### src/rtl/pc_seq_pkg.sv
// Shared types and default vectors for the PC sequencer.
package pc_seq_pkg;

  typedef enum logic [1:0] {IDLE, BOOT, RUN, HOLD} state_e;

  // Ordinal order is priority order: a larger value outranks a smaller one.
  typedef enum logic [1:0] {NONE, BR, JMP, EXC} redir_e;

  localparam logic [31:0] RESET_VEC_DEF = 32'h0000_0000;
  localparam logic [31:0] EXC_VEC_DEF   = 32'h0000_0080;
  localparam logic [31:0] PC_STEP_DEF   = 32'd4;

  // Highest-priority redirect among the simultaneous requests.
  function automatic redir_e redir_kind(input logic exc, input logic jmp, input logic br);
    if (exc)      return EXC;
    else if (jmp) return JMP;
    else if (br)  return BR;
    else          return NONE;
  endfunction

endpackage

### src/rtl/pc_redirect_buf.sv
// Pending-redirect buffer: holds one target captured while the pipe is
// stalled; a new capture replaces it only at higher or equal priority.
module pc_redirect_buf
  import pc_seq_pkg::*;
(
  input  logic        clk_i,
  input  logic        rst_i,
  input  logic        clr_i,
  input  logic        cap_i,
  input  logic        take_i,
  input  logic [1:0]  kind_i,
  input  logic [31:0] tgt_i,
  output logic        vld_o,
  output logic [31:0] tgt_o
);

  redir_e      kind_q, kind_d;
  logic [31:0] tgt_q, tgt_d;

  // Clear wins over capture; capture and take never coincide (stall vs no stall).
  always_comb begin
    kind_d = kind_q;
    tgt_d  = tgt_q;
    if (clr_i || take_i) begin
      kind_d = NONE;
    end else if (cap_i && (redir_e'(kind_i) != NONE) && (redir_e'(kind_i) >= kind_q)) begin
      kind_d = redir_e'(kind_i);
      tgt_d  = tgt_i;
    end
  end

  // Buffer registers.
  always_ff @(posedge clk_i or negedge rst_i) begin
    if (!rst_i) begin
      kind_q <= NONE;
      tgt_q  <= '0;
    end else begin
      kind_q <= kind_d;
      tgt_q  <= tgt_d;
    end
  end

  assign vld_o = (kind_q != NONE);
  assign tgt_o = tgt_q;

endmodule

### src/rtl/pc_sequencer.sv
// Next-PC controller ahead of the PC register.
// While dcache_stall_i is high in RUN/HOLD the pipe is frozen and any
// redirect is buffered; the first unstalled cycle issues the buffered target.
// Optional build macro PC_SEQUENCER_PERF_EN adds a saturating stall counter.
module pc_sequencer
  import pc_seq_pkg::*;
#(
  parameter logic [31:0] RESET_VEC = RESET_VEC_DEF,
  parameter logic [31:0] EXC_VEC   = EXC_VEC_DEF,
  parameter logic [31:0] PC_STEP   = PC_STEP_DEF
) (
  input  logic        clk_i,
  input  logic        rst_i,
  input  logic        start_i,
  input  logic [31:0] pc_i,
  input  logic        dcache_stall_i,
  input  logic        hazard_i,
  input  logic        branch_i,
  input  logic [31:0] branch_tgt_i,
  input  logic        jump_i,
  input  logic [31:0] jump_tgt_i,
  input  logic        exc_i,
  output logic [31:0] pc_next_o,
  output logic        start_o,
  output logic        pc_enable_o,
  output logic        stall_o,
  output logic        flush_if_o,
  output logic        redir_pend_o
`ifdef PC_SEQUENCER_PERF_EN
  ,
  output logic [31:0] stall_cnt_o
`endif
);

  state_e      state_q, state_d;
  redir_e      new_kind;
  logic [31:0] new_tgt;
  logic        active, held, issue_pend;
  logic        pend_vld;
  logic [31:0] pend_tgt;

  assign new_kind   = redir_kind(exc_i, jump_i, branch_i);
  assign active     = (state_q == RUN) || (state_q == HOLD);
  assign held       = active && dcache_stall_i;
  assign issue_pend = active && !dcache_stall_i && pend_vld;

  // Target of the highest-priority incoming redirect.
  always_comb begin
    new_tgt = branch_tgt_i;
    case (new_kind)
      EXC:     new_tgt = EXC_VEC;
      JMP:     new_tgt = jump_tgt_i;
      default: new_tgt = branch_tgt_i;
    endcase
  end

  pc_redirect_buf u_buf (
    .clk_i  (clk_i),
    .rst_i  (rst_i),
    .clr_i  (!start_i || (state_q == IDLE)),
    .cap_i  (held),
    .take_i (issue_pend),
    .kind_i (new_kind),
    .tgt_i  (new_tgt),
    .vld_o  (pend_vld),
    .tgt_o  (pend_tgt)
  );

  // Next state; dropping start_i returns to IDLE from anywhere.
  always_comb begin
    state_d = state_q;
    case (state_q)
      IDLE:    if (start_i) state_d = BOOT;
      BOOT:    state_d = RUN;
      RUN:     if (dcache_stall_i) state_d = HOLD;
      HOLD:    if (!dcache_stall_i) state_d = RUN;
      default: state_d = IDLE;
    endcase
    if (!start_i) state_d = IDLE;
  end

  // Outputs: stall > pending redirect > new redirect > hazard > sequential.
  always_comb begin
    pc_next_o   = RESET_VEC;
    start_o     = 1'b0;
    pc_enable_o = 1'b0;
    stall_o     = 1'b0;
    flush_if_o  = 1'b0;
    case (state_q)
      BOOT: begin
        start_o     = 1'b1;
        pc_enable_o = 1'b1;
      end
      RUN, HOLD: begin
        start_o = 1'b1;
        if (held) begin
          stall_o   = 1'b1;
          pc_next_o = pc_i;
        end else if (issue_pend) begin
          pc_enable_o = 1'b1;
          flush_if_o  = 1'b1;
          pc_next_o   = exc_i ? EXC_VEC : pend_tgt;
        end else if (new_kind != NONE) begin
          pc_enable_o = 1'b1;
          flush_if_o  = 1'b1;
          pc_next_o   = new_tgt;
        end else if (hazard_i) begin
          stall_o   = 1'b1;
          pc_next_o = pc_i;
        end else begin
          pc_enable_o = 1'b1;
          pc_next_o   = pc_i + PC_STEP;
        end
      end
      default: ;
    endcase
  end

  assign redir_pend_o = pend_vld;

  // State register.
  always_ff @(posedge clk_i or negedge rst_i) begin
    if (!rst_i) state_q <= IDLE;
    else        state_q <= state_d;
  end

`ifdef PC_SEQUENCER_PERF_EN
  logic [31:0] cnt_q, cnt_d;

  // Saturating count of stalled cycles, zeroed on entry to IDLE.
  always_comb begin
    cnt_d = cnt_q;
    if (state_d == IDLE)                cnt_d = '0;
    else if (stall_o && (cnt_q != '1))  cnt_d = cnt_q + 32'd1;
  end

  // Counter register.
  always_ff @(posedge clk_i or negedge rst_i) begin
    if (!rst_i) cnt_q <= '0;
    else        cnt_q <= cnt_d;
  end

  assign stall_cnt_o = cnt_q;
`endif

endmodule

### config.mk
export PLATFORM = asap7
export DESIGN_NAME = pc_sequencer
export DESIGN_NICKNAME = d
export VERILOG_FILES = /design/src/rtl/pc_seq_pkg.sv /design/src/rtl/pc_redirect_buf.sv /design/src/rtl/pc_sequencer.sv
export SDC_FILE = /design/constraint.sdc
export NUM_CORES = 1
export LEC_CHECK = 0
export ABC_AREA = 1
export BUFFER_PORTS_ARGS = -buffer_cell BUFx2_ASAP7_75t_R
export CORE_AREA = 1 1 9.9 13.7
export CORNER = WC
export DETAILED_ROUTE_END_ITERATION = 10
export DIE_AREA = 0 0 10.9 14.7
export GPL_TIMING_DRIVEN = 0
export PLACE_DENSITY_LB_ADDON = 0.3
export SYNTH_ARGS = -nofsm -noshare
export SYNTH_HDL_FRONTEND = slang
export SYNTH_SLANG_ARGS = --single-unit
### constraint.sdc
# times in ps, capacitances in fF
create_clock -name clk_i -period 990 [get_ports clk_i]
set_input_delay 0 -clock clk_i [delete_from_list [all_inputs] [get_ports clk_i]]
set_output_delay 0 -clock clk_i [all_outputs]
set_load 10 [all_outputs]
# Yosys cells after proc, flatten, opt, wreduce, memory -nomap -nowiden
# Cells that the tools add are included.
# W data, S select, Z words.
# word_totals
reg_bits	36
latch_bits	0
ramBits	0
rom_bits	0
in_bits	104
word_cells	62
mem_count	0
# op_classes
addsub	1
n_mul	0
n_div	0
magnitude_cmp	1
eq_ne	7
shift	0
mux	31
n_bitwise	1
n_reduce_logical	18
# ops
op	n
$mux W32	6
$pmux W32 S2	1
$add A32 B3 Y32 const B	1
$mux W1	15
$mux W2	7
$eq A2 B2 Y1 const B	4
$pmux W2 S4	1
$ne A3 B3 Y1 const B	2
$reduce_bool A2 Y1	3
$logic_and A1 B1 Y1	5
$reduce_and A2 Y1	2
$logic_or A1 B1 Y1	3
$reduce_or A3 Y1	1
$eq A2 B1 Y1 const B	1
$ge A2 B2 Y1	1
$logic_not A1 Y1	2
$logic_not A2 Y1	1
$pmux W1 S2	1
$reduce_or A2 Y1	1
$not A1 Y1	1

# Longest topological paths before layout
# Gate-level depths: netlist of run 1.
# depth
word_depth	9
depth_mapped	11

# Modules after synthesis
# From an unflattened synthesis of run 1, not the netlist that was laid out.
# unflattened
cells_unflattened	582
hier_area_um2	70.903
# by_module_without_submodules
module	instances	cells_per_inst	area_each_um2	seq_area_each_um2
pc_sequencer	1	383	40.547	0.758
pc_redirect_buf	1	199	30.356	12.889

# Least setup slack after synthesis of run 1
# Ideal clock, no wire load.
# synth_timing
path_kind	register to output
startpoint	reg u_buf.kind_q[1]
endpoint	out pc_enable_o
arrival_time_ps	526.7
required_time_ps	990.0
setup_slack_ps	463.3
path_stages_with_launch	10
n_path_buf	3
path_cell_list	DFFASRHQNx1 NAND2x2 INVx3 NOR2x2 BUFx6f NOR2x1 BUFx3 AO21x1 BUFx2 NOR2x1
# synth_between
elab_chain_cells	5
# synth_rtl
item	line_no	source
start: declaration	pc_redirect_buf.sv:17	redir_e kind_q, kind_d;
start signal: assignment	pc_redirect_buf.sv:38	kind_q <= kind_d;
$reduce_bool A2 Y1	pc_redirect_buf.sv:43	assign vld_o = (kind_q != NONE);
net redir_pend_o	pc_sequencer.sv:28	output logic redir_pend_o
$logic_and A1 B1 Y1	pc_sequencer.sv:45	assign issue_pend = active && !dcache_stall_i && pend_vld;
$mux W1	pc_sequencer.sv:99	end else if (issue_pend) begin
$mux W1	pc_sequencer.sv:96	if (held) begin
$pmux W1 S2	pc_sequencer.sv:89	case (state_q)
end: declaration	pc_sequencer.sv:25	output logic pc_enable_o,
# The timed path passes the listed nets, and every way through them passes these cells.

# Worst setup path after layout of run 1
# layout_timing
startpoint	reg state_q[1]
endpoint	out pc_next_o[20]
# layout_between
elab_chain_cells	7
word_cells_on_any_way	10
classes_between	eq/ne: 2; mux: 3; reduce/logical: 5
# layout_rtl
item	line_no	source
start: declaration	pc_sequencer.sv:35	state_e state_q, state_d;
start signal: assignment	pc_sequencer.sv:124	else state_q <= state_d;
$eq A2 B2 Y1	pc_sequencer.sv:43, pc_sequencer.sv:89	
$logic_or A1 B1 Y1	pc_sequencer.sv:43	assign active = (state_q == RUN) || (state_q == HOLD);
$logic_and A1 B1 Y1 (2 in series)	pc_sequencer.sv:45	
$mux W32	pc_sequencer.sv:99	
$mux W32	pc_sequencer.sv:96	
$mux W32 (*)	pc_sequencer.sv:89	
end: declaration	pc_sequencer.sv:23	output logic [31:0] pc_next_o,
# Mark *: on every way between the ends. The rest lies on a longest branch, timed or not.

==> results of run 1 <==
through the flow:
step                      power [mW]  cells
after floorplan                0.118    587
after global placement         0.133    815
after detailed placement       0.135    815
after CTS                      0.166    895
after global routing           0.172    895
final                          0.168    895
worst max path at each step:
| stage | start | end | slack (ps) |
|---|---|---|---|
| finish | state_q[1]$_DFFE_PN0P_ | pc_next_o[20] | 350 |
| global route | state_q[1]$_DFFE_PN0P_ | pc_next_o[20] | 330 |
| CTS | state_q[1]$_DFFE_PN0P_ | pc_next_o[20] | 353 |
| detailed placement | state_q[1]$_DFFE_PN0P_ | pc_next_o[20] | 445 |
| global placement | state_q[1]$_DFFE_PN0P_ | pc_next_o[20] | 451 |
| floorplan | u_buf.kind_q[1]$_DFFE_PN0P_ | pc_enable_o | 463 |
layer usage:
layer / wire [um] / GRT usage / vias to the layer above
M7: 0 / 0 / -
M6: 0 / 0 / 0
M5: 133 / 0.0668 / 0
M4: 247 / 0.0459 / 116
M3: 1000 / 0.329 / 541
M2: 535 / 0.268 / 3246
M1: - / - / 2356
critical path: cells and delay by family (launching register included):
family | cells | cell delay (ps)
AND/OR/NAND/NOR | 3 | 126
flip-flops | 1 | 133
AO/OA/AOI/OAI | 3 | 120
buffers and inverters | 4 | 174
synthesized netlist by cell type, drive strengths merged (3+ instances only):
| master | number |
|---|---|
| DFFASRHQN | 36 |
| NAND3 | 18 |
| NOR2 | 78 |
| NOR3 | 7 |
| OR3 | 12 |
| XOR2 | 7 |
| OR2 | 9 |
| AOI22 | 11 |
| OAI21 | 43 |
| OR4 | 3 |
| BUF | 30 |
| NAND2 | 48 |
| OA21 | 20 |
| AND4 | 5 |
| AND3 | 14 |
| OA211 | 4 |
| OAI22 | 6 |
| AO32 | 5 |
| AO21 | 50 |
| INV | 73 |
| AO221 | 7 |
| AO22 | 31 |
| AND2 | 15 |
| AOI21 | 16 |
kinds of logic after synthesis:
kind of cell / synth area share
other: 0.000684
AND/OR/NAND/NOR: 0.326
buffers and inverters: 0.0910
flip-flops: 0.214
AO/OA/AOI/OAI: 0.349
XOR/XNOR: 0.0201
flip-flops by register name, summed over array words and instances (netlist names):
signal        flops
u_buf.tgt_o      32
state_q           2
u_buf.kind_q      2
final cells by class:
class | instances | area (um^2)
clock buffer | 8 | 1.09
sequential | 36 | 13.6
fill | 577 | 25.6
buffer | 30 | 2.41
inverter | 73 | 3.41
tap | 92 | 2.68
tie | 36 | 1.57
multi-input combinational | 412 | 44.4
timing repair buffer | 208 | 15.2
power by group:
part | switching [mW] | total, mW | internal [mW]
combinational | 0.0406 | 0.0764 | 0.0350
sequential | 0.0114 | 0.0633 | 0.0519
clock | 0.0114 | 0.0277 | 0.0164
==> reports/results.ini, run 1 <==
[sta]
finalCritPeriodShare = 0.646
slew_viol_final = 0
worst_slew_pin_slew_ps = 247
fin_tns_setup_ps = 0
hold_slack_ps = 2.80
maxSlewHeadroom = 0.227
hold_viol = 0
rsz0062_at_grt = false
finalSetupViolations = 0
max_freq_mhz = 1560
setup_ws_ps = 350
fin_skew_ps = 4.23
timing.final.crit_period_ps = 640

[floorplanning]
rows = 46
dieWidth_um = 10.9
die_h_um = 14.7
core-area_um2 = 110
initial_core_util = 0.581
num_io_pins = 141
die_area_um2 = 160

[detailed_routing]
finalWirelength_mm = 1.92
vias = 6259
drc = 0
first_iter_violations = 186
ant_nets = 0
dr.pass1.iters = 4
routedWlPerCell_um = 2.14
vias_per_cell = 6.99

[worst_setup_path]
cp-start-kind = flip-flop
cp_slowest_cell = DFFASRHQNx1
r2r_cells = 9
path_max_fanout = 10
r2r_start = state_q[1]$_DFFE_PN0P_
crit_top_cell = NOR2x2
r2r-end = u_buf.kind_q[0]$_DFFE_PN0P_
crit_arrival_ps = 640
required_ps = 990
max_stage_delay_ps = 133
crit_path_end_kind = output pin
crit_type = reg -> out
crit_chain = INVx2, NAND2x2, NOR2x2, BUFx6f, NOR2x2, INVx3, OA211x2, OA21x2, AO21x1, BUFx2
regToRegSetupSlack_ps = 484

[logic_synthesis]
synth_area_leaders = DFFASRHQNx1 21%, NOR2x1 10%, OAI21x1 7.8%
synth_cell_types = 36
synthArstFlopShare = 1.00
syn_avg_cell_area_um2 = 0.116
yosys.area.top_type = DFFASRHQNx1
synth_area_um2 = 63.9
synth_cells = 552
seq_area_frac_synth = 0.214
synth_warnings = 1
yosysTopAreaCellShare = 0.214
ys.flop_type = DFFASRHQNx1
ys_ff_latch = 36

[placed_design]
placed_area_um2 = 78.0
place_hpwl_mm = 1.53
gp_congestion = 0.607
dp_slack_ps = 445
portBuffers = 136

[cts]
clock-sinks = 36
cts-root-buf = BUFx4
max-clock-path-buffers = 2
post_cts_resized = 0
clk_pin_slew_ps = 32
tritoncts = done
cts_setup_buffers = 0
cts_hold_buf = 72
cts_buffers = 5
cts.htree.levels = 2
clock_latency_ps = 80

[finish]
final_layout_size_suffix_gt1_frac = 0.401
area_growth_pct = 32.0
final_common_cell = BUFx2
finalNetCount = 906
num_antenna_cells = 0
fin_area_um2 = 84.4
final_cell_mix = 231 x BUFx2, 74 x NOR2x1, 63 x INVx1, 50 x AO21x1, 45 x NAND2x1
final_util = 0.767

[hold_path]
whs_path_depth = 5
min_path_type = in -> reg
hold_start = jump_tgt_i[5]
hold-path-endpoint = u_buf.tgt_o[5]$_DFFE_PN0P_

[power]
ir_worst_vdd_mv = 0.739
power_density_mw_per_mm2 = 1990
leakagePower_nw = 912

[global_routing]
overflow = 0
grt_max_degree = 37
grt_pass1_vias = 6202
grt_usage = 0.147
grt_first_pass_wirelength_mm = 2.99

[run_status]
outcome = finished, final reports clean

[run]
max_cap_violations = 0

Note: power is estimated with default switching activity, not from simulation.
==> run 2, diff against run 1 <==
- ABC_AREA: 1 -> 0
- CORE_AREA: 1 1 9.9 13.7 -> 1 1 10.1 13.8
- DIE_AREA: 0 0 10.9 14.7 -> 0 0 11.1 14.8
- clock period: 990 -> 640 ps (I/O delays scaled with it)
==> reports/results.ini, run 2 <==
[run_status]
outcome = finished, violations left
violations = hold timing

[hold_path]
min_path_type = in -> reg

[cts]
clock-sinks = 36
cts.htree.levels = 2
tritoncts = done
max-clock-path-buffers = 2
clk_pin_slew_ps = 35
cts-root-buf = BUFx4
cts_buffers = 5
clock_latency_ps = 82

[power]
p_seq_frac = 0.413
p_int_mw = 0.138
comb_power_share = 0.432
leakagePower_nw = 938
total_power_mw = 0.226
switchingPower_mw = 0.0876
clkPwrFrac = 0.155
swShare = 0.387
ir_worst_vdd_mv = 1.12
power_density_mw_per_mm2 = 2860

[worst_setup_path]
required_ps = 640
path_max_fanout = 10
crit_path_end_kind = output pin
crit_type = reg -> out
cp-start-kind = flip-flop
crit_arrival_ps = 622

[placed_design]
gp_congestion = 0.620
placed_area_um2 = 74.3
portBuffers = 139
placed_cells = 763
place_hpwl_mm = 1.46

[sta]
hold_slack_ps = -0.124
finalSetupViolations = 0
worst_slew_pin_slew_ps = 155
finalCritPeriodShare = 0.972
fin_tns_setup_ps = 0
max_freq_mhz = 1610
hold_viol = 1
timing.final.crit_period_ps = 622
fin_skew_ps = 6.15
slew_viol_final = 0
maxSlewHeadroom = 0.514
rsz0062_at_grt = false

[finish]
num_antenna_cells = 0
final_common_cell = BUFx2
n_fill_cell = 632
area_growth_pct = 32.1
largest_reg_flops = 32
final_cell_mix = 222 x BUFx2, 59 x NAND2x1, 44 x AND2x2, 41 x AOI21x1, 40 x AO21x1
final_cells = 824
final_layout_size_suffix_gt1_frac = 0.490
fin_area_um2 = 79.1
finalNetCount = 834

[logic_synthesis]
synth_comb_area_leader = compound AO/OA/AOI/OAI gates
yosysTopAreaCellShare = 0.228
synth_cells = 495
syn_avg_cell_area_um2 = 0.121
synth_area_leaders = DFFASRHQNx1 23%, NAND2x1 8.6%, AOI21x1 8.0%
synth-xor-area-share = 0.0190
synth_warnings = 1
synth_area_um2 = 59.9
synth_cell_types = 46
synth_compound_area_frac = 0.352
ys_ff_latch = 36
synth_commonest_cells = 59 x NAND2x1, 44 x AND2x2, 41 x AOI21x1, 40 x AO21x1, 36 x DFFASRHQNx1
synthArstFlopShare = 1.00
synth-simple-area-share = 0.307
yosys.area.top_type = DFFASRHQNx1
yosysMostFrequentCell = NAND2x1
synthAdderAreaFrac = 0
ys.flop_type = DFFASRHQNx1
seq_area_frac_synth = 0.228

[floorplanning]
initial_core_util = 0.520
rows = 47
die_area_um2 = 164
dieWidth_um = 11.1
num_io_pins = 141
core-area_um2 = 115
die_h_um = 14.8

[global_routing]
overflow = 0
grt_usage = 0.140
grt_pass1_vias = 5912
grt_first_pass_wirelength_mm = 2.85
grt_max_degree = 37

[run]
max_cap_violations = 0

[detailed_routing]
vias_per_cell = 7.31
routedWlPerCell_um = 2.31
finalWirelength_mm = 1.90
dr.pass1.iters = 4
drc = 0
vias = 6022
ant_nets = 0
first_iter_violations = 152

## run 2: changes by cell type after synthesis, sizes merged, moves of 11 or more
cell,previous run,this run
OR3,12,35
NAND2,48,60
NAND3,18,3
OAI21,43,32
INV,73,26
AOI21,16,41
OA211,4,17
AND2,15,46
NOR2,78,7
BUF,30,50
AO22,31,4
## run 2: worst max-delay path, stage by stage, from the launching register on
cell	delay, ps
DFFASRHQNx1	120
AO211x2	80
OR2x2	41
BUFx3	34
BUFx4f	46
BUFx4f	52
OAI22x1	28
OA21x2	39
OA21x2	37
BUFx2	55
## run 2: worst paths after layout
check | startpoint | cells past startpoint | to | slack, ps
max | u_buf.kind_q[1]$_DFFE_PN0P_ | 9 | pc_next_o[10] | 18
min | jump_tgt_i[18] | 5 | u_buf.tgt_o[18]$_DFFE_PN0P_ | -0.1
max reg2reg | state_q[1]$_DFFE_PN0P_ | 8 | u_buf.tgt_o[30]$_DFFE_PN0P_ | 150
min reg2reg | u_buf.tgt_o[4]$_DFFE_PN0P_ | 1 | u_buf.tgt_o[4]$_DFFE_PN0P_ | 82
max in group asynchronous | rst_i | 5 | u_buf.tgt_o[27]$_DFFE_PN0P_ | 593
min in group asynchronous | rst_i | 5 | u_buf.tgt_o[23]$_DFFE_PN0P_ | 8
## run 2: area by class of cell
| cell class | count | area (um^2) | area share |
|---|---|---|---|
| plain buffers | 50 | 4.42 | 0.0558 |
| flip-flops and latches | 36 | 13.6 | 0.173 |
| inverters | 26 | 1.20 | 0.0151 |
| repair buffers | 193 | 14.1 | 0.179 |
| well taps | 94 | 2.74 | 0.0346 |
| tie cells | 36 | 1.57 | 0.0199 |
| multi-input cells | 382 | 40.6 | 0.513 |
| clock buffers | 7 | 0.787 | 0.00995 |
## run 2: stage by stage
step,util,setup WS [ps],hold WS (ps)
after floorplan,-,132,-28.2
after global placement,0.646,115,33.0
after detailed placement,0.646,111,34.0
after CTS,0.686,14.4,0.101
after global routing,0.687,2.49,1.87
final,0.687,18.0,-0.124
## run 2: kinds of logic (layout without fill, tap and decap cells)
family          count (synthesis)  count (layout)
other cells                     1              36
compound gates                180             180
xor+xnor                        7               7
flops                          36              36
buf+inv                        76             276
simple gates                  195             195
## run 2: power by group through the flow
stage	registers, mW	logic (mW)	clock network, mW
after detailed placement	0.0949	0.0915	0
after global routing	0.0946	0.101	0.0362
final	0.0935	0.0977	0.0351
after CTS	0.0934	0.0967	0.0349
after global placement	0.0939	0.0900	0
after floorplan	0.0925	0.0675	0
## run 2: what timing repair did
action	CTS	global route
setup endpoints to repair	0	3
setup buffers	0	2
hold buffers	52	0
hold endpoints to repair	60	0
## run 2: layer usage
metal / vias up / GRT usage / routed length [um]
M7: - / 0 / 0
M6: 0 / 0 / 0
M5: 0 / 0.0592 / 132
M4: 121 / 0.0403 / 240
M3: 566 / 0.305 / 969
M2: 3127 / 0.272 / 559
M1: 2208 / - / -
==> run 3, diff against run 2 <==
- CORE_AREA: 1 1 10.1 13.8 -> 1 1 11.7 11.9
- DIE_AREA: 0 0 11.1 14.8 -> 0 0 12.7 12.9
==> reports/results.ini, run 3 (synthesized netlist as in run 2, its figures left out) <==
[detailed_routing]
first_iter_violations = 131
finalWirelength_mm = 1.88
ant_nets = 0
vias_per_cell = 7.53
vias = 6121
dr.pass1.iters = 4
routedWlPerCell_um = 2.31
drc = 0

[power]
ir_worst_vdd_mv = 1.76
power_density_mw_per_mm2 = 2980
leakagePower_nw = 944
total_power_mw = 0.236

[cts]
clk_pin_slew_ps = 40
clock_latency_ps = 81
cts-root-buf = BUFx4
cts_setup_buffers = 0
post_cts_resized = 0
cts.htree.levels = 2
tritoncts = done
clock-sinks = 36
cts_hold_buf = 54
max-clock-path-buffers = 2
cts_buffers = 5

[finish]
area_growth_pct = 32.0
final_cells = 813
num_antenna_cells = 0
final_common_cell = BUFx2
final_layout_size_suffix_gt1_frac = 0.492
largest_reg_flops = 32
final_cell_mix = 224 x BUFx2, 59 x NAND2x1, 44 x AND2x2, 41 x AOI21x1, 40 x AO21x1
finalNetCount = 836

[sta]
maxSlewHeadroom = 0.465
max_freq_mhz = 1600
hold_slack_ps = -0.853
fin_skew_ps = 6.57
slew_viol_final = 0
hold_viol = 1
fin_tns_setup_ps = 0
worst_slew_pin_slew_ps = 171
rsz0062_at_grt = false
timing.final.crit_period_ps = 625
finalSetupViolations = 0
finalCritPeriodShare = 0.977

[placed_design]
gp_congestion = 0.627
portBuffers = 139
place_hpwl_mm = 1.42
placed_cells = 749

[run_status]
outcome = finished, violations left
violations = hold timing

[floorplanning]
initial_core_util = 0.521
core-area_um2 = 115
die_h_um = 12.9
num_io_pins = 141
rows = 40
die_area_um2 = 164
dieWidth_um = 12.7

[run]
max_cap_violations = 0

[global_routing]
grt_first_pass_wirelength_mm = 2.82
grt_usage = 0.136
grt_pass1_vias = 5891
overflow = 0
grt_max_degree = 24

[worst_setup_path]
r2r_cells = 8
path_max_fanout = 10
crit_chain = AO211x2, OR2x2, BUFx3, BUFx4f, BUFx4f, OAI22x1, OA21x2, OA21x2, BUFx2
crit_arrival_ps = 625
crit_type = reg -> out
max_stage_delay_ps = 117
regToRegSetupSlack_ps = 159
crit_path_end_kind = output pin
cp_slowest_cell = DFFASRHQNx1
required_ps = 640
cp-start-kind = flip-flop

[hold_path]
whs_path_depth = 5
min_path_type = in -> reg

## run 3: changes by cell type in the layout (fill, tap and decap cells not counted), sizes merged
cell / previous run / this run
BUF: 250 / 253
## run 3: worst paths after layout
check,from,endpoint
setup / recovery,u_buf.kind_q[0]$_DFFE_PN0P_,pc_next_o[10]
hold reg to reg,u_buf.tgt_o[1]$_DFFE_PN0P_,u_buf.tgt_o[1]$_DFFE_PN0P_
hold / removal,branch_tgt_i[24],u_buf.tgt_o[24]$_DFFE_PN0P_
max in group asynchronous,rst_i,state_q[0]$_DFFE_PN0P_
setup reg to reg,state_q[1]$_DFFE_PN0P_,u_buf.tgt_o[30]$_DFFE_PN0P_
min in group asynchronous,rst_i,u_buf.tgt_o[11]$_DFFE_PN0P_
## run 3: worst max-delay path: cells and delay by family, from the launching register on
family / cells / cell delay, ps
compound gates: 4 / 191
buf+inv: 4 / 189
flops: 1 / 117
simple gates: 1 / 40
## run 3: final cells by class
cell class | instances | area [um^2]
repair buffers | 195 | 14.2
flip-flops and latches | 36 | 13.6
inverters | 26 | 1.20
fillers | 671 | 35.8
multi-input cells | 382 | 40.6
well taps | 80 | 2.33
clock buffers | 8 | 1.09
plain buffers | 50 | 4.42
tie cells | 36 | 1.57
## run 3: stage by stage
| step | hold slack [ps] | setup WS (ps) | utilization | area, um^2 |
|---|---|---|---|---|
| final | -0.853 | 14.7 | 0.688 | 79.1 |
| after CTS | 0.184 | 24.6 | 0.687 | 78.9 |
| after detailed placement | 35.1 | 116 | 0.643 | 73.9 |
| after floorplan | -28.2 | 132 | - | 61.4 |
| after global routing | 0.126 | 6.42 | 0.688 | 79.1 |
| after global placement | 33.6 | 119 | 0.643 | 73.9 |
## run 3: power breakdown
group / total, mW / switching (mW) / leakage (nW) / internal, mW
sequential: 0.0934 / 0.0157 / 86.8 / 0.0775
clock: 0.0447 / 0.0193 / 20.0 / 0.0254
combinational: 0.0975 / 0.0538 / 837 / 0.0428
total: 0.236 / 0.0888 / 944 / 0.146
## run 3: metal layers
metal	wire, um	global-route usage	part of all wire
M2	568	0.282	0.30
M3	930	0.295	0.50
M4	278	0.0378	0.15
M5	99	0.0422	0.053
M6	0	0	0
M7	0	0	0
